The PDK used here is ASAP7 with modified .lib files: the timing, capacitance and power values were changed, while the .lef, .gds and wire RC files are unchanged. All results below are for the modified .lib, and differ from what the original PDK gives.

===== config.mk =====
export PLATFORM = asap7
export DESIGN_NAME = serial_nibble_rx
export DESIGN_NICKNAME = d
export VERILOG_FILES = /design/src/rtl/serial_nibble_rx.sv
export SDC_FILE = /design/constraint.sdc
export NUM_CORES = 1
export LEC_CHECK = 0
export ABC_AREA = 1
export CAP_MARGIN = 20
export CORE_MARGIN = 1
export CORE_UTILIZATION = 50
export CORNER = TC
export DETAILED_ROUTE_END_ITERATION = 8
export DONT_BUFFER_PORTS = 1
export GPL_TIMING_DRIVEN = 0
export PLACE_DENSITY = 0.7
export SETUP_SLACK_MARGIN = 15.0
export SYNTH_ARGS = -nofsm -noshare
export SYNTH_HDL_FRONTEND = slang
export SYNTH_SLANG_ARGS = --single-unit
export TC_NLDM_LIB_FILES = /design/modified/asap7sc7p5t_AO_RVT_TT_nldm_211120.lib /design/modified/asap7sc7p5t_INVBUF_RVT_TT_nldm_220122.lib /design/modified/asap7sc7p5t_OA_RVT_TT_nldm_211120.lib /design/modified/asap7sc7p5t_SIMPLE_RVT_TT_nldm_211120.lib /design/modified/asap7sc7p5t_SEQ_RVT_TT_nldm_220123.lib

===== constraint.sdc =====
# times in ps, capacitances in fF
create_clock -name clk -period 210 [get_ports clk]
set_input_delay 10.5 -clock clk [delete_from_list [all_inputs] [get_ports clk]]
set_output_delay 10.5 -clock clk [all_outputs]
set_load 1 [all_outputs]

===== src/rtl/serial_nibble_rx.sv =====
// ============================================================================
// Module   : serial_nibble_rx
// Purpose  : Oversampled start/stop serial byte receiver (MSB first) with
//            nibble split for two hex digits, valid/ack handshake, framing
//            error pulse and sticky overrun flag.
// Revision : 1.0 - initial release
// ============================================================================
`default_nettype none

module serial_nibble_rx #(
    parameter int CLKS_PER_BIT = 16,
    parameter int DATA_BITS    = 8
) (
    input  logic       clk,
    input  logic       reset_n,
    input  logic       rx_in,
    input  logic       data_ack,
    output logic [7:0] byte_out,
    output logic [3:0] hex_hi,
    output logic [3:0] hex_lo,
    output logic       data_valid,
    output logic       frame_err,
    output logic       overrun
);

    localparam int                 c_CNT_W     = $clog2(CLKS_PER_BIT);
    localparam int                 c_IDX_W     = $clog2(DATA_BITS);
    localparam logic [c_CNT_W-1:0] c_HALF_LAST = c_CNT_W'(CLKS_PER_BIT / 2 - 1);
    localparam logic [c_CNT_W-1:0] c_BIT_LAST  = c_CNT_W'(CLKS_PER_BIT - 1);
    localparam logic [c_IDX_W-1:0] c_IDX_LAST  = c_IDX_W'(DATA_BITS - 1);

    typedef enum logic [2:0] {
        S_IDLE  = 3'd0,
        S_START = 3'd1,
        S_DATA  = 3'd2,
        S_STOP  = 3'd3,
        S_BREAK = 3'd4
    } state_t;

    state_t                 r_state;
    logic                   r_sync1;
    logic                   r_rx_s;
    logic [c_CNT_W-1:0]     r_cnt;
    logic [c_IDX_W-1:0]     r_bit_idx;
    logic [DATA_BITS-1:0]   r_shreg;

    logic                   w_good_load;
    logic                   w_ack;

    // Synchronisers idle high so a reset never fakes a start edge.
    always_ff @(posedge clk or negedge reset_n) begin
        if (!reset_n) begin
            r_sync1 <= 1'b1;
            r_rx_s  <= 1'b1;
        end else begin
            r_sync1 <= rx_in;
            r_rx_s  <= r_sync1;
        end
    end

    assign w_good_load = (r_state == S_STOP) && (r_cnt == c_BIT_LAST) && r_rx_s;
    assign w_ack       = data_ack && data_valid;

    always_ff @(posedge clk or negedge reset_n) begin
        if (!reset_n) begin
            r_state    <= S_IDLE;
            r_cnt      <= '0;
            r_bit_idx  <= '0;
            r_shreg    <= '0;
            byte_out   <= 8'h00;
            data_valid <= 1'b0;
            frame_err  <= 1'b0;
            overrun    <= 1'b0;
        end else begin
            frame_err <= 1'b0;

            case (r_state)
                S_IDLE: begin
                    if (!r_rx_s) begin
                        r_state <= S_START;
                        r_cnt   <= '0;
                    end
                end
                S_START: begin
                    if (r_cnt == c_HALF_LAST) begin
                        r_cnt <= '0;
                        if (!r_rx_s) begin
                            r_state   <= S_DATA;
                            r_bit_idx <= '0;
                        end else begin
                            r_state <= S_IDLE;
                        end
                    end else begin
                        r_cnt <= r_cnt + c_CNT_W'(1);
                    end
                end
                S_DATA: begin
                    if (r_cnt == c_BIT_LAST) begin
                        r_cnt   <= '0;
                        r_shreg <= {r_shreg[DATA_BITS-2:0], r_rx_s};
                        if (r_bit_idx == c_IDX_LAST) begin
                            r_state <= S_STOP;
                        end else begin
                            r_bit_idx <= r_bit_idx + c_IDX_W'(1);
                        end
                    end else begin
                        r_cnt <= r_cnt + c_CNT_W'(1);
                    end
                end
                S_STOP: begin
                    if (r_cnt == c_BIT_LAST) begin
                        r_cnt <= '0;
                        if (r_rx_s) begin
                            r_state <= S_IDLE;
                        end else begin
                            frame_err <= 1'b1;
                            r_state   <= S_BREAK;
                        end
                    end else begin
                        r_cnt <= r_cnt + c_CNT_W'(1);
                    end
                end
                S_BREAK: begin
                    // A line held low must go high before a new start is accepted.
                    if (r_rx_s) begin
                        r_state <= S_IDLE;
                    end
                end
                default: begin
                    r_state <= S_IDLE;
                end
            endcase

            if (w_good_load) begin
                byte_out   <= r_shreg[7:0];
                data_valid <= 1'b1;
                if (data_valid && !data_ack) begin
                    overrun <= 1'b1;
                end else if (w_ack) begin
                    overrun <= 1'b0;
                end
            end else if (w_ack) begin
                data_valid <= 1'b0;
                overrun    <= 1'b0;
            end
        end
    end

    assign hex_hi = byte_out[7:4];
    assign hex_lo = byte_out[3:0];

endmodule

`default_nettype wire


===== asap7_excerpts/config.mk =====
# Excerpt of asap7/config.mk
# The design's config.mk overrides what is set with ?=.
export DONT_USE_CELLS          = *x1p*_ASAP7* *xp*_ASAP7*
export DONT_USE_CELLS          += SDF* ICG*
export PLACE_DENSITY ?= 0.60
export MIN_ROUTING_LAYER       ?= M2
export MIN_CLK_ROUTING_LAYER   ?= M4
export MAX_ROUTING_LAYER       ?= M7

===== asap7_excerpts/tech.lef =====
# Excerpt of asap7/lef/asap7_tech_1x_201209.lef
LAYER M2
  TYPE ROUTING ;
  DIRECTION HORIZONTAL ;
  WIDTH 0.018 ;
  PITCH 0.045 0.036 ;
END M2
LAYER M3
  TYPE ROUTING ;
  DIRECTION VERTICAL ;
  PITCH 0.036 ;
  WIDTH 0.018 ;
END M3
LAYER M4
  TYPE ROUTING ;
  DIRECTION HORIZONTAL ;
  PITCH 0.048 ;
  WIDTH 0.024 ;
END M4
LAYER M5
  TYPE ROUTING ;
  DIRECTION VERTICAL ;
  PITCH 0.048 ;
  WIDTH 0.024 ;
END M5
LAYER M6
  TYPE ROUTING ;
  DIRECTION HORIZONTAL ;
  PITCH 0.064 ;
  WIDTH 0.032 ;
END M6
LAYER M7
  TYPE ROUTING ;
  DIRECTION VERTICAL ;
  PITCH 0.064 ;
  WIDTH 0.032 ;
  TYPE ROUTING ;
  DIRECTION VERTICAL ;
END M7
# Excerpt of asap7/lef/asap7sc7p5t_28_R_1x_220121a.lef
SITE asap7sc7p5t
  CLASS CORE ;
  SIZE 0.054 BY 0.270 ;
END asap7sc7p5t

===== asap7_excerpts/setRC.tcl =====
# Excerpt of asap7/setRC.tcl
# kohm/um and fF/um, for estimates until the routed wires are extracted.
set_layer_rc -layer M2 -resistance 4.62311E-02 -capacitance 1.84542E-01
set_layer_rc -layer M3 -resistance 3.63251E-02 -capacitance 1.53955E-01
set_layer_rc -layer M4 -resistance 2.03083E-02 -capacitance 1.89434E-01
set_layer_rc -layer M5 -resistance 1.93005E-02 -capacitance 1.71593E-01
set_layer_rc -layer M6 -resistance 1.18619E-02 -capacitance 1.76146E-01
set_layer_rc -layer M7 -resistance 1.25311E-02 -capacitance 1.47030E-01
set_wire_rc -signal -resistance 3.23151E-02 -capacitance 1.73323E-01
set_wire_rc -clock -resistance 5.13971E-02 -capacitance 1.44549E-01

===== asap7_excerpts/modified/cells.lib =====
/* modified .lib: these are not the original PDK's values */
/* An excerpt, not the whole library; the values are the modified ones that the flow read. It holds,
   for a selection of cell families, the type with the most instances after synthesis (run 1). Some
   cells of the worst setup path after synthesis (run 1) are included. Some of that path's arcs have
   their delay table, with only the index points near the path's slews and loads. Of an arc's
   conditions, only those that set its delay on the path are kept. Further tables are examples, with
   their first few index points only. Units and nominal conditions, the same in each file, are given
   once. Other cells, attributes and tables are omitted. */
/* /design/modified/asap7sc7p5t_AO_RVT_TT_nldm_211120.lib (modified) */
library (asap7sc7p5t_AO_RVT_TT_nldm_211120) {
  delay_model : table_lookup;
  capacitive_load_unit (1,ff);
  leakage_power_unit : "1pW";
  time_unit : "1ps";
  voltage_unit : "1V";
  nom_voltage : 0.7;
  lu_table_template (delay_template_7x7_x1) {
    variable_1 : input_net_transition;
    variable_2 : total_output_net_capacitance;
  }
  cell (AOI21x1_ASAP7_75t_R) {
    area : 0.11664;
    leakage_power () {
      value : 91.4105;
    }
    pin (Y) {
      direction : output;
      function : "(!A1 * !B) + (!A2 * !B)";
      timing () {
        related_pin : "A1";
        timing_sense : negative_unate;
        timing_type : combinational;
        cell_rise (delay_template_7x7_x1) {
          index_1 ("5, 10");
          index_2 ("0.36, 0.72, 1.44");
          values ( \
            "10.1155, 12.0072, 15.6422", \
            "11.6595, 13.5333, 17.19" \
          );
        }
      }
    }
    pin (A1) {
      direction : input;
      capacitance : 1.05689;
    }
    pin (A2) {
      direction : input;
      capacitance : 0.915125;
    }
    pin (B) {
      direction : input;
      capacitance : 1.07765;
    }
  }
}
/* /design/modified/asap7sc7p5t_INVBUF_RVT_TT_nldm_220122.lib (modified) */
library (asap7sc7p5t_INVBUF_RVT_TT_nldm_211120) {
  lu_table_template (delay_template_7x7_x1) {
    variable_1 : input_net_transition;
    variable_2 : total_output_net_capacitance;
  }
  cell (BUFx12f_ASAP7_75t_R) {
    area : 0.26244;
    pin (Y) {
      direction : output;
      function : "A";
      timing () {
        related_pin : "A";
        timing_sense : positive_unate;
        timing_type : combinational;
        cell_rise (delay_template_7x7_x1) {
          index_1 ("10, 20, 40, 80");
          index_2 ("11.52, 23.04");
          values ( \
            "23.8473, 29.3392", \
            "27.7765, 33.2722", \
            "33.7969, 39.4038", \
            "42.0941, 47.7434" \
          );
        }
      }
    }
    pin (A) {
      direction : input;
      capacitance : 2.27259;
    }
  }
  cell (BUFx2_ASAP7_75t_R) {
    area : 0.0729;
    leakage_power () {
      value : 85.9484;
    }
    pin (Y) {
      direction : output;
      function : "A";
    }
    pin (A) {
      direction : input;
      capacitance : 0.518251;
    }
  }
  cell (INVx1_ASAP7_75t_R) {
    area : 0.04374;
    leakage_power () {
      value : 51.1588;
    }
    pin (Y) {
      direction : output;
      function : "!A";
    }
    pin (A) {
      direction : input;
      capacitance : 0.526939;
    }
  }
  cell (INVx3_ASAP7_75t_R) {
    area : 0.0729;
    pin (Y) {
      direction : output;
      function : "!A";
      timing () {
        related_pin : "A";
        timing_sense : negative_unate;
        timing_type : combinational;
        cell_rise (delay_template_7x7_x1) {
          index_1 ("20, 40, 80");
          index_2 ("2.88, 5.76, 11.52");
          values ( \
            "11.2257, 15.2109, 21.9698", \
            "15.2034, 20.6519, 28.7481", \
            "20.5562, 28.0438, 39.2905" \
          );
        }
      }
    }
    pin (A) {
      direction : input;
      capacitance : 1.50183;
    }
  }
}
/* /design/modified/asap7sc7p5t_OA_RVT_TT_nldm_211120.lib (modified) */
library (asap7sc7p5t_OA_RVT_TT_nldm_211120) {
  lu_table_template (delay_template_7x7_x1) {
    variable_1 : input_net_transition;
    variable_2 : total_output_net_capacitance;
  }
  power_lut_template (power_template_7x7_x1) {
    variable_1 : input_transition_time;
    variable_2 : total_output_net_capacitance;
  }
  cell (OAI21x1_ASAP7_75t_R) {
    area : 0.11664;
    leakage_power () {
      value : 147.089;
    }
    pin (Y) {
      direction : output;
      function : "(!A1 * !A2) + (!B)";
      timing () {
        related_pin : "B";
        timing_sense : negative_unate;
        timing_type : combinational;
        when : "(!A1 * A2)";
        cell_rise (delay_template_7x7_x1) {
          index_1 ("5, 10");
          index_2 ("0.72, 1.44");
          values ( \
            "5.00114, 6.27439", \
            "6.46215, 7.84156" \
          );
        }
      }
      internal_power () {
        related_pin : "B";
        when : "(!A1 * A2)";
        rise_power (power_template_7x7_x1) {
          index_1 ("5, 10, 20");
          index_2 ("0.72, 1.44, 2.88");
          values ( \
            "0.41822, 0.422712, 0.429929", \
            "0.406038, 0.414173, 0.41713", \
            "0.400744, 0.403121, 0.4125" \
          );
        }
      }
    }
    pin (A1) {
      direction : input;
      capacitance : 1.35713;
    }
    pin (A2) {
      direction : input;
      capacitance : 1.16205;
    }
    pin (B) {
      direction : input;
      capacitance : 1.52584;
    }
  }
}
/* /design/modified/asap7sc7p5t_SIMPLE_RVT_TT_nldm_211120.lib (modified) */
library (asap7sc7p5t_SIMPLE_RVT_TT_nldm_211120) {
  lu_table_template (delay_template_7x7_x1) {
    variable_1 : input_net_transition;
    variable_2 : total_output_net_capacitance;
  }
  power_lut_template (power_template_7x7_x1) {
    variable_1 : input_transition_time;
    variable_2 : total_output_net_capacitance;
  }
  cell (AND2x2_ASAP7_75t_R) {
    area : 0.08748;
    leakage_power () {
      value : 152.782;
    }
    pin (Y) {
      direction : output;
      function : "(A * B)";
    }
    pin (A) {
      direction : input;
      capacitance : 0.425327;
    }
    pin (B) {
      direction : input;
      capacitance : 0.463163;
    }
  }
  cell (AND3x4_ASAP7_75t_R) {
    area : 0.20412;
    pin (Y) {
      direction : output;
      function : "(A * B * C)";
      timing () {
        related_pin : "A";
        timing_sense : positive_unate;
        timing_type : combinational;
        cell_fall (delay_template_7x7_x1) {
          index_1 ("10, 20, 40");
          index_2 ("2.88, 5.76, 11.52");
          values ( \
            "18.6002, 21.1414, 25.3419", \
            "21.3005, 23.8321, 28.0368", \
            "26.524, 29.0443, 33.2688" \
          );
        }
      }
    }
    pin (A) {
      direction : input;
      capacitance : 0.875522;
    }
    pin (B) {
      direction : input;
      capacitance : 0.838502;
    }
    pin (C) {
      direction : input;
      capacitance : 0.866616;
    }
  }
  cell (NAND2x1_ASAP7_75t_R) {
    area : 0.08748;
    leakage_power () {
      value : 65.6896;
    }
    pin (Y) {
      direction : output;
      function : "(!A) + (!B)";
      internal_power () {
        related_pin : "B";
        rise_power (power_template_7x7_x1) {
          index_1 ("5, 10, 20");
          index_2 ("0.72, 1.44");
          values ( \
            "0.29472, 0.306444", \
            "0.283126, 0.292311", \
            "0.271656, 0.278645" \
          );
        }
      }
    }
    pin (A) {
      direction : input;
      capacitance : 0.841656;
    }
    pin (B) {
      direction : input;
      capacitance : 0.841781;
    }
  }
  cell (NAND2x2_ASAP7_75t_R) {
    area : 0.1458;
    pin (Y) {
      direction : output;
      function : "(!A) + (!B)";
      timing () {
        related_pin : "B";
        timing_sense : negative_unate;
        timing_type : combinational;
        cell_rise (delay_template_7x7_x1) {
          index_1 ("5, 10");
          index_2 ("5.76, 11.52");
          values ( \
            "13.5377, 22.4386", \
            "14.8012, 23.7311" \
          );
        }
      }
    }
    pin (A) {
      direction : input;
      capacitance : 1.63374;
    }
    pin (B) {
      direction : input;
      capacitance : 1.73359;
    }
  }
  cell (NOR2x2_ASAP7_75t_R) {
    area : 0.1458;
    leakage_power () {
      value : 188.745;
    }
    pin (Y) {
      direction : output;
      function : "(!A * !B)";
      timing () {
        related_pin : "B";
        timing_sense : negative_unate;
        timing_type : combinational;
        cell_fall (delay_template_7x7_x1) {
          index_1 ("10, 20, 40, 80");
          index_2 ("1.44, 2.88");
          values ( \
            "8.16492, 10.3503", \
            "10.5054, 13.3011", \
            "13.7221, 17.5699", \
            "18.117, 23.2684" \
          );
        }
      }
    }
    pin (A) {
      direction : input;
      capacitance : 1.79563;
    }
    pin (B) {
      direction : input;
      capacitance : 1.90727;
    }
  }
  cell (OR3x1_ASAP7_75t_R) {
    area : 0.08748;
    leakage_power () {
      value : 85.9443;
    }
    pin (Y) {
      direction : output;
      function : "(A) + (B) + (C)";
      timing () {
        related_pin : "A";
        timing_sense : positive_unate;
        timing_type : combinational;
        cell_rise (delay_template_7x7_x1) {
          index_1 ("5, 10, 20");
          index_2 ("0.72, 1.44");
          values ( \
            "14.3691, 17.6742", \
            "16.1788, 19.4777", \
            "19.2838, 22.5907" \
          );
        }
      }
    }
    pin (A) {
      direction : input;
      capacitance : 0.461377;
    }
    pin (B) {
      direction : input;
      capacitance : 0.431388;
    }
    pin (C) {
      direction : input;
      capacitance : 0.431611;
    }
  }
  cell (TIEHIx1_ASAP7_75t_R) {
    area : 0.04374;
    leakage_power () {
      value : 0.876833;
    }
    pin (H) {
      direction : output;
      function : "1";
    }
  }
}
/* /design/modified/asap7sc7p5t_SEQ_RVT_TT_nldm_220123.lib (modified) */
library (asap7sc7p5t_SEQ_RVT_TT_nldm_220123) {
  lu_table_template (delay_template_7x7) {
    variable_1 : input_net_transition;
    variable_2 : total_output_net_capacitance;
  }
  power_lut_template (passive_power_template_7x1) {
    variable_1 : input_transition_time;
  }
  cell (DFFASRHQNx1_ASAP7_75t_R) {
    area : 0.37908;
    leakage_power () {
      value : 302.983;
    }
    pin (QN) {
      direction : output;
      function : "IQN";
      timing () {
        related_pin : "CLK";
        timing_sense : non_unate;
        timing_type : rising_edge;
        cell_fall (delay_template_7x7) {
          index_1 ("5, 10, 20");
          index_2 ("5.76, 11.52, 23.04");
          values ( \
            "71.7743, 91.0114, 125.523", \
            "73.3133, 92.5547, 127.063", \
            "76.3066, 95.5495, 130.058" \
          );
        }
      }
    }
    pin (CLK) {
      direction : input;
      capacitance : 0.509189;
      internal_power () {
        when : "(!D * !RESETN * !SETN * !QN)";
        rise_power (passive_power_template_7x1) {
          index_1 ("5, 10, 20");
          values ( \
            "0.331097, 0.327494, 0.321443" \
          );
        }
      }
    }
    pin (D) {
      direction : input;
      capacitance : 0.617847;
    }
    pin (RESETN) {
      direction : input;
      capacitance : 0.813769;
    }
    pin (SETN) {
      direction : input;
      capacitance : 1.1874;
    }
    ff (IQN,IQNN) {
      clear : "!SETN";
      clocked_on : "CLK";
      next_state : "!D";
      preset : "!RESETN";
    }
  }
}

Results with the modified .lib:
# Word-level counts from Yosys, hierarchy flattened
# Cells that the tools add are included.
# word_totals
romBits	0
mem_count	0
mem_bits_rw	0
in_bits	4
latchBits	0
output_inout_bits	19
register_bits	31
# op_classes
multipliers	0
magnitude_cmp	0
mux	26
reduce_logical	14
n_bitwise	0
shifts	0
eq_ne	15
n_div	0
add_sub_neg	2
# op_table
cell	n
$mux W3	11
$pmux W3 S5	1
$ne A2 B2 Y1 const B	7
$mux W4	3
$pmux W4 S3	1
$mux W1	8
$eq A3 B2 Y1 const B	2
$eq A3 B3 Y1 const B	2
$pmux W3 S2	1
$reduce_and A6 Y1	1
$reduce_and A5 Y1	1
$add A4 B1 Y4 const B	1
$eq A4 B3 Y1 const B	1
$eq A4 B4 Y1 const B	1
$logic_and A1 B1 Y1	4
$reduce_and A2 Y1	2
$reduce_bool A2 Y1	2
$add A3 B1 Y3 const B	1
$eq A3 B1 Y1 const B	1
$logic_not A3 Y1	1
$reduce_bool A3 Y1	1
$mux W2	1
$ne A2 B1 Y1 const B	1
$reduce_or A2 Y1	1
$logic_not A1 Y1	1

# Longest topological paths before layout
# Gate-level depths: netlist (run 1).
# depth
depth_word	4
mapped_depth	7
ltp_nobuf	7

# Least setup slack after synthesis (run 1)
# No wires, ideal clock.
# synth_timing
path_type	register -> register
startpoint	register r_state[2]
endpoint	register byte_out[6]
t_arrival_ps	192.8
path_slack_ps	-4.3
setup_time_ps	21.5
required_time_ps	188.5
path_buffers	1
path_stages_with_launch	8
synth_period_minus_slack_ps	214.3
path_cell_list	DFFASRHQNx1 > INVx3 > NOR2x2 > AND3x4 > NAND2x2 > BUFx12f > NAND2x2 > OAI21x1
# synth_via
elab_chain_len	3
# synth_lines
item	line_no	source
start: declaration	40	state_t r_state;
start signal: assignment	66	r_state <= S_IDLE;
start signal: assignment	80	r_state <= S_START;
start signal: assignment	88	r_state <= S_DATA;
$eq A3 B2 Y1	61	assign w_good_load = (r_state == S_STOP) && (r_cnt == c_BIT_LAST) && r_rx_s;
$logic_and A1 B1 Y1 (2 in a row)	61	
end signal: assignment	135	byte_out <= r_shreg[7:0];
end: declaration	18	output logic [7:0] byte_out,
# Every way passes these cells.
# A chain may end at the register's enable or synchronous reset.

# Final worst setup path (run 1)
# layout_timing
startpoint	register r_state[2]
endpoint	register r_shreg[1]
# layout_via
elab_chain_len	2
# layout_lines
item	line_no	source
$eq A3 B2 Y1	77	case (r_state)
$reduce_and A2 Y1 (no line)	n/a	
end signal: assignment	100	r_shreg <= {r_shreg[DATA_BITS-2:0], r_rx_s};
end: declaration	45	logic [DATA_BITS-1:0] r_shreg;
# Every way passes these cells.

# Use of the excerpt's cells after synthesis (run 1)
# synth_cells_by_type
cell	n	area_um2
NAND2x1	38	3.324
DFFASRHQNx1	31	11.751
INVx1	27	1.181
OAI21x1	21	2.449
AND2x2	8	0.700
BUFx2	8	0.583
NAND2x2	4	0.583
NOR2x2	4	0.583
BUFx12f	2	0.525
INVx3	2	0.146
AND3x4	1	0.204
AOI21x1	1	0.117
OR3x1	1	0.087
TIEHIx1	1	0.044
types not in the excerpt (8)	29	3.368
all cells	178	25.646

# Worst setup path after synthesis (run 1), arc by arc
# No wires, ideal clock.
# synth_launch
path_type	register -> register
launch_clk_at_ps	0.0
# synth_arcs
cell	arc	edge_in_out	input_transition_ps	load_cap_fF	arc_delay_ps
DFFASRHQNx1	CLK -> QN	rise -> fall	0.0	6.97	74.3
INVx3	A -> Y	fall -> rise	56.9	2.98	17.7
NOR2x2	B -> Y	rise -> fall	20.2	2.75	13.1
AND3x4	A -> Y	fall -> fall	21.9	1.73	20.8
NAND2x2	B -> Y	fall -> rise	7.6	9.32	19.7
BUFx12f	A -> Y	rise -> rise	37.0	12.55	33.4
NAND2x2	B -> Y	rise -> fall	19.0	1.53	8.0
OAI21x1	B -> Y	fall -> rise	8.9	0.62	6.0
# synth_capture
t_arrival_ps	192.8
required_time_ps	188.5
path_slack_ps	-4.3

Results with the modified .lib:
==> results of run 1 <==
layer usage:
metal  vias up  GRT usage  wire, um
M1         629          -         -
M2         906      0.128       149
M3          80      0.144       234
M4          17     0.0216        31
M5           0     0.0190        12
M6           0          0         0
M7           -          0         0
layout make-up:
cell class / count / area, um^2
fillers: 250 / 17.2
multi-input cells: 103 / 12.2
flip-flops and latches: 31 / 11.8
repair buffers: 26 / 2.57
inverters: 33 / 1.68
well taps: 52 / 1.52
tie cells: 31 / 1.36
plain buffers: 10 / 1.11
clock buffers: 6 / 0.437
clock inverters: 2 / 0.175
flip-flops by register name, summed over array words and instances (netlist names):
| register | flops |
|---|---|
| frame_err | 1 |
| r_state | 3 |
| r_bit_idx | 3 |
| overrun | 1 |
| r_rx_s | 1 |
| data_valid | 1 |
| r_sync1 | 1 |
| r_shreg | 8 |
| byte_out | 8 |
| r_cnt | 4 |
stage by stage:
stage	setup TNS [ps]	util
2_1_floorplan	-8.03	-
3_3_place_gp	-148	0.572
3_5_place_dp	-161	0.572
4_1_cts	-65.1	0.645
5_1_grt	-143	0.656
6_report	-42.5	0.656
kinds of logic after synthesis:
kind of cell    share of synthesized area
compound gates                      0.131
buf+inv                             0.104
flops                               0.458
other cells                       0.00171
simple gates                        0.305
power groups by stage:
stage	clock, mW	combinational [mW]	sequential [mW]
finish	0.114	0.317	0.188
detailed placement	0	0.231	0.194
floorplan	0	0.216	0.191
global placement	0	0.227	0.193
CTS	0.115	0.290	0.189
global route	0.122	0.328	0.190
worst paths after layout:
check | from | to | slack, ps | cells after the start
max | r_state[2]$_DFFE_PN0P_ | r_shreg[1]$_DFFE_PN0P_ | -6 | 7
min | reset_n | byte_out[7]$_DFFE_PN0P_ | 5 | 2
min in group clk | rx_in | r_sync1$_DFF_PN1_ | 9 | 4
max reg2reg | r_state[2]$_DFFE_PN0P_ | r_shreg[1]$_DFFE_PN0P_ | -6 | 7
min reg2reg | r_sync1$_DFF_PN1_ | r_rx_s$_DFF_PN1_ | 39 | 1
max in group asynchronous | reset_n | r_rx_s$_DFF_PN1_ | 128 | 2
repair_timing:
| action | CTS | global route |
|---|---|---|
| pin swaps | 9 | 3 |
| setup buffers | 12 | 2 |
| hold endpoints to repair | 34 | 0 |
| setup endpoints to repair | 27 | 27 |
| hold buffers | 10 | 0 |
| gates resized for setup | 21 | 9 |
| cloned | 2 | 0 |
layout by cell type, fill, tap and decap left out, drive strengths merged:
cell type / n
AOI21: 1
DFFASRHQN: 31
NAND2: 42
INV: 35
TIEHI: 31
OAI21: 21
NOR2: 6
AO21: 1
AND2: 9
OA21: 7
NAND3: 9
BUF: 42
AND3: 6
OR3: 1
==> impl_metrics.ini, run 1 <==
[status]
status = finished, violations left
violations = negative setup slack

[synth]
synth_top_cell_area_share = 0.458
synthCells = 178
synthFlopType = DFFASRHQNx1
synth_cell_types = 22
netlist_area_um2 = 25.6
synth_common_cells = NAND2x1, DFFASRHQNx1, INVx1
synthArstFlopShare = 1.00
synth_area_leaders = DFFASRHQNx1, NAND2x1, OAI21x1
synth_seq_area_share = 0.458
yosys_warnings = 1
yosys_register_bits = 31
synthMostInstantiatedCell = NAND2x1
yosysTopAreaCell = DFFASRHQNx1
synth_area_per_cell_um2 = 0.144

[setup_path]
path_cells = NAND2x2, NOR2x2, INVx3, NOR2x2, BUFx12f, AND2x4, AOI21x1
start_kind = register
crit_top_cell = NOR2x2
critPathKind = reg -> reg
critPathMaxFanout = 6
critPathMaxStageDelay_ps = 83
crit_slowest_cell = DFFASRHQNx1
critPathArrivalTime_ps = 262
crit_buf_inv = 2
crit_path_end_kind = register
cp_top_family = flip-flops
critPathRequiredTime_ps = 256

[route]
routed_via_density = 5.55
routed_wl_um = 428
ant_nets = 0
drt_first_pass_iters = 2
dr_total_vias = 1632
drc = 0
routedWlPerCell_um = 1.46
first_iter_violations = 23

[finish]
antennaDiodeCount = 0
layout-area-overhead-vs-synth_pct = 28.0
num-nets-final = 245
drive_above_1_share = 0.397
fin_cells = 294
final_area_um2 = 32.8

[die]
placementRows = 26
core-area_um2 = 50.0
die_area_um2 = 83.9
die_x_um = 9.16
start_util = 0.513
fp.dieH_um = 9.16
io_pins = 23

[global_route]
grt_start_max_net_pins = 32
grt_pass1_wl_um = 702
grt_overflow = 0
grtUsageTotal = 0.0648
first_global_vias = 1593

[sta]
period_needed_ps = 216
period_share = 1.03
finClkSkew_ps = 5.71
rsz0062_at_grt = yes
setup_violations = 15
max_freq_mhz = 4620
whs_ps = 4.79
maxSlewViolCount = 0
relSlewSlack = 0.422
worst_pin_slew_ps = 185
layout_setup_ws_ps = -6.34
finalHoldViolations = 0

[clocking]
cts_root_buf = BUFx2
ctsHtreeMaxLevel = 2
clkSinkCount = 31
worstSkewPairLatency_ps = 64
cts.path.max_buffers = 2
clk_pin_slew_ps = 42
cts_buffers = 5
tritoncts = built

[power]
pwr-share-seq = 0.304
switching_share = 0.396
power_density_nw_per_um2 = 18900
netSwitchingPower_uw = 245
internal_power_uw = 374
total_power_uw = 619
ir_drop_mv = 6.45
power_frac_comb = 0.512
leakagePower_nw = 23.1
p_clk_frac = 0.184

[placed_design]
dp_cells = 260
port_buffers = 0
hpwl_um = 291
pre_cts_slack_ps = -19.2
placed_area_um2 = 28.6
place.gp.congestion = 0.506

[worst_hold_path]
hold_path_class = in -> async

[run]
drv_cap = 0
No activity file was read; power rests on OpenSTA's default activity.
==> run 2, diff against run 1 <==
Settings changed: CELL_PAD_IN_SITES_DETAIL_PLACEMENT set to 1, CELL_PAD_IN_SITES_GLOBAL_PLACEMENT set to 1, CORE_UTILIZATION 50 to 45, PLACE_DENSITY 0.7 to not set, PLACE_DENSITY_LB_ADDON set to 0.1, SLEW_MARGIN set to 20.
Results with the modified .lib:
==> run 2 against run 1 <==
The run still ends with negative setup slack unresolved. Core utilization is 7.1 points lower. Cell count is 1.4% higher. Die area is 8.7% higher. Clock-buffer cell count stayed put. Critical path type unchanged. Critical endpoint unchanged. Largest cell class is now registers.
==> impl_metrics.ini, run 2 (synthesis gave the netlist of run 1 again) <==
[status]
status = finished, violations left
violations = negative setup slack

[sta]
tns_ps = -23.5
relSlewSlack = 0.433
rsz0062_at_grt = yes
finalHoldViolations = 0
maxSlewViolCount = 0
setup_violations = 7
layout_setup_ws_ps = -4.82
max_freq_mhz = 4660
whs_ps = 4.47
finClkSkew_ps = 8.40
period_share = 1.02
period_needed_ps = 215
worst_pin_slew_ps = 182

[placed_design]
hpwl_um = 325
port_buffers = 0
place.gp.congestion = 0.512
placed_area_um2 = 28.7

[die]
io_pins = 23
placementRows = 27
start_util = 0.469
die_x_um = 9.55
core-area_um2 = 54.7
fp.dieH_um = 9.55
die_area_um2 = 91.2

[route]
drt_first_pass_iters = 2
dr_total_vias = 1621
routed_wl_um = 468
drc = 0
ant_nets = 0
first_iter_violations = 13
routedWlPerCell_um = 1.57
routed_via_density = 5.44

[finish]
final_area_um2 = 32.0
fill_cells = 394
num-nets-final = 247
layout-area-overhead-vs-synth_pct = 24.8
antennaDiodeCount = 0
final_cell_mix = NAND2x1, DFFASRHQNx1, TIEHIx1
drive_above_1_share = 0.344
top_regs = byte_out (8), r_shreg (8), r_cnt (4)
layout_commonest_cell = NAND2x1

[setup_path]
critPathKind = reg -> reg
crit_top_cell = NOR2x2
crit_path_end_kind = register
ff2ff_setup_slack_ps = -5
critPathMaxStageDelay_ps = 82
critPathRequiredTime_ps = 260
cp_top_family = flip-flops
critPathMaxFanout = 6
crit_slowest_cell = DFFASRHQNx1
crit_buf_inv = 2
critPathArrivalTime_ps = 265
path_cells = NAND2x2, NOR2x2, INVx3, NOR2x2, BUFx12f, AND2x4, AOI21x1
start_kind = register

[power]
ir_drop_mv = 4.88
power_density_nw_per_um2 = 19300
leakagePower_nw = 21.7
total_power_uw = 617

[clocking]
cts.path.max_buffers = 2
worstSkewPairLatency_ps = 67
cts_root_buf = BUFx2
tritoncts = built
ctsHtreeMaxLevel = 2
cts_buffers = 5
clk_pin_slew_ps = 40
clkSinkCount = 31

[run]
drv_cap = 0

[global_route]
grt_start_max_net_pins = 32
first_global_vias = 1659
grt_overflow = 0
grtUsageTotal = 0.0697
grt_pass1_wl_um = 782

[worst_hold_path]
hold_path_class = in -> async
## run 2: cell count changes in the layout (fill, tap and decap cells not counted), sizes merged
cell / before / now
BUF: 42 / 43
NAND2: 42 / 43
## run 2: final timing paths
path	from	to	cells after the start
setup / recovery	r_state[2]$_DFFE_PN0P_	r_shreg[1]$_DFFE_PN0P_	7
hold / removal	reset_n	r_shreg[4]$_DFFE_PN0P_	2
setup reg to reg	r_state[2]$_DFFE_PN0P_	r_shreg[1]$_DFFE_PN0P_	7
hold reg to reg	r_sync1$_DFF_PN1_	r_rx_s$_DFF_PN1_	1
max in group asynchronous	reset_n	r_rx_s$_DFF_PN1_	2
min in group clk	rx_in	r_sync1$_DFF_PN1_	4
## run 2: final cells by class
| class | count | area [um^2] | share of cell area |
|---|---|---|---|
| plain buffers | 10 | 1.11 | 0.0346 |
| clock buffers | 6 | 0.437 | 0.0137 |
| clock inverters | 2 | 0.175 | 0.00547 |
| inverters | 33 | 1.63 | 0.0510 |
| multi-input cells | 104 | 11.5 | 0.359 |
| flip-flops and latches | 31 | 11.8 | 0.367 |
| well taps | 54 | 1.57 | 0.0492 |
| tie cells | 31 | 1.36 | 0.0424 |
| repair buffers | 27 | 2.46 | 0.0770 |
## run 2: repair_timing
action	4_1_cts	5_1_grt
cloned	3	0
endpoints found under the hold margin	34	0
hold buffers	10	0
pin swaps	9	4
setup endpoints to repair	27	27
setup buffers	14	1
resized for setup	9	3
## run 2: per-stage QoR
step | setup WS (ps) | utilization | instances
2_1_floorplan | -4.32 | - | 208
3_3_place_gp | -19.4 | 0.524 | 262
3_5_place_dp | -19.9 | 0.524 | 262
4_1_cts | -6.76 | 0.581 | 297
5_1_grt | -13.3 | 0.585 | 298
6_report | -4.82 | 0.585 | 298
## run 2: report_power, final
| part | total (mW) | internal, mW | switching, mW |
|---|---|---|---|
| registers | 0.187 | 0.166 | 0.0208 |
| clock network | 0.114 | 0.0475 | 0.0668 |
| logic | 0.316 | 0.162 | 0.154 |
## run 2: layer usage
metal | vias to the layer above | wire length (um) | GRT usage
M7 | - | 0 | 0
M6 | 0 | 0 | 0
M5 | 0 | 17 | 0.0259
M4 | 20 | 34 | 0.0243
M3 | 62 | 248 | 0.146
M2 | 905 | 167 | 0.142
M1 | 634 | - | -
==> run 3, diff against run 2 <==
Settings changed: CAP_MARGIN 20 to not set, PLACE_DENSITY set to 0.85, PLACE_DENSITY_LB_ADDON 0.1 to not set.
Results with the modified .lib:
==> run 3 against run 2 <==
The flow still finishes with violations (negative setup slack). Sequential share of layout area is 0.83 points lower. Critical path depth stayed put. Final area is 2.3% higher. Die area stayed put.
==> impl_metrics.ini, run 3 (synthesis gave the netlist of run 1 again) <==
[die]
die_x_um = 9.55
die_area_um2 = 91.2
placementRows = 27
start_util = 0.469
core-area_um2 = 54.7
fp.dieH_um = 9.55
io_pins = 23

[sta]
finClkSkew_ps = 6.20
layout_setup_ws_ps = -5.91
rsz0062_at_grt = yes
period_share = 1.03
finalHoldViolations = 0
setup_violations = 13
max_freq_mhz = 4630
maxSlewViolCount = 0
relSlewSlack = 0.437
period_needed_ps = 216
worst_pin_slew_ps = 180

[power]
power_frac_comb = 0.512
internal_power_uw = 373
netSwitchingPower_uw = 242
p_clk_frac = 0.186
pwr-share-seq = 0.302
power_density_nw_per_um2 = 18800
ir_drop_mv = 4.68
leakagePower_nw = 22.8
switching_share = 0.393

[placed_design]
port_buffers = 0
place.gp.congestion = 0.521
hpwl_um = 300
pre_cts_slack_ps = -20.2
dp_cells = 262

[finish]
antennaDiodeCount = 0
finalCoreUtilization = 0.598
layout-area-overhead-vs-synth_pct = 27.7
fill_cells = 393
regArea_um2 = 11.8
drive_above_1_share = 0.394
multiInputGateArea_um2 = 11.8
num-nets-final = 252
top_regs = byte_out (8), r_shreg (8), r_cnt (4)
final_cell_mix = DFFASRHQNx1, TIEHIx1, NAND2x1
fin_cells = 303

[route]
ant_nets = 0
routed_wl_um = 435
routed_via_density = 5.33
dr_total_vias = 1616
drt_first_pass_iters = 2
first_iter_violations = 37
drc = 0
routedWlPerCell_um = 1.44

[setup_path]
crit_path_end_kind = register
start_kind = register
critPathKind = reg -> reg
critPathArrivalTime_ps = 263
critPathRequiredTime_ps = 257
ff2ff_setup_slack_ps = -6
critPathMaxFanout = 5

[clocking]
worstSkewPairLatency_ps = 66
cts_buffers = 5
clk_pin_slew_ps = 42
clkSinkCount = 31
cts_root_buf = BUFx2
tritoncts = built
ctsHtreeMaxLevel = 2
cts.path.max_buffers = 2

[status]
status = finished, violations left
violations = negative setup slack

[global_route]
grt_overflow = 0
grtUsageTotal = 0.0686
first_global_vias = 1666
grt_start_max_net_pins = 32
grt_pass1_wl_um = 770

[run]
drv_cap = 0

[worst_hold_path]
hold_path_class = in -> async
==> run 3: changes by cell type in the layout (fill, tap and decap cells not counted), sizes merged <==
cell,change
BUF,+6
NAND2,-1
==> run 3: power by group through the flow <==
| stage | Clock [mW] | Combinational (mW) | Sequential [mW] |
|---|---|---|---|
| floorplan | 0 | 0.216 | 0.191 |
| global placement | 0 | 0.228 | 0.193 |
| detailed placement | 0 | 0.232 | 0.193 |
| CTS | 0.116 | 0.299 | 0.186 |
| global route | 0.123 | 0.329 | 0.187 |
| finish | 0.114 | 0.315 | 0.186 |
==> run 3: per-layer routing <==
metal	GRT usage	vias up	wire (um)	part of all wire
M3	0.135	75	229	0.53
M4	0.0285	23	37	0.085
M7	0	-	0	0
M2	0.148	875	154	0.35
M6	0	0	0	0
M1	-	643	-	-
M5	0.0250	0	14	0.032
==> run 3: final cells by class <==
class	instances	area share
inverter	33	0.0499
sequential	31	0.359
clock inverter	2	0.00534
tap	54	0.0481
buffer	10	0.0338
clock buffer	6	0.0134
tie	31	0.0414
timing repair buffer	33	0.0895
multi-input combinational	103	0.360
==> run 3: what timing repair did <==
| item | in CTS | in global routing |
|---|---|---|
| hold buffers | 10 | 0 |
| resized for setup | 12 | 4 |
| gates cloned | 2 | 0 |
| endpoints found under the setup margin | 26 | 28 |
| endpoints found under the hold margin | 34 | 0 |
| pin swaps | 3 | 2 |
| setup buffers | 17 | 4 |
==> run 3: final timing paths <==
| kind | startpoint | to | cells past startpoint |
|---|---|---|---|
| hold / removal | reset_n | r_state[2]$_DFFE_PN0P_ | 2 |
| setup reg to reg | r_state[2]$_DFFE_PN0P_ | r_shreg[1]$_DFFE_PN0P_ | 7 |
| hold reg to reg | r_sync1$_DFF_PN1_ | r_rx_s$_DFF_PN1_ | 1 |
| max in group asynchronous | reset_n | r_rx_s$_DFF_PN1_ | 2 |
| setup / recovery | r_state[2]$_DFFE_PN0P_ | r_shreg[1]$_DFFE_PN0P_ | 7 |
| min in group clk | rx_in | r_sync1$_DFF_PN1_ | 4 |
==> run 3: stage by stage <==
stage,power [mW],instance area [um^2],setup TNS [ps],hold slack [ps]
final,0.615,32.7,-44.1,0.774
after global routing,0.640,32.7,-115,0.991
after CTS,0.600,32.3,-39.9,4.41
after detailed placement,0.425,28.7,-166,-8.95
after global placement,0.421,28.7,-143,-8.97
after floorplan,0.407,27.1,-8.03,-13.2
==> run 3: worst max-delay path: stages (launching register included) <==
cell	delay (ps)
DFFASRHQNx1	81
NAND2x2	19
NOR2x2	17
INVx3	12
NOR2x2	14
BUFx12f	26
AND2x4	14
AOI21x1	13
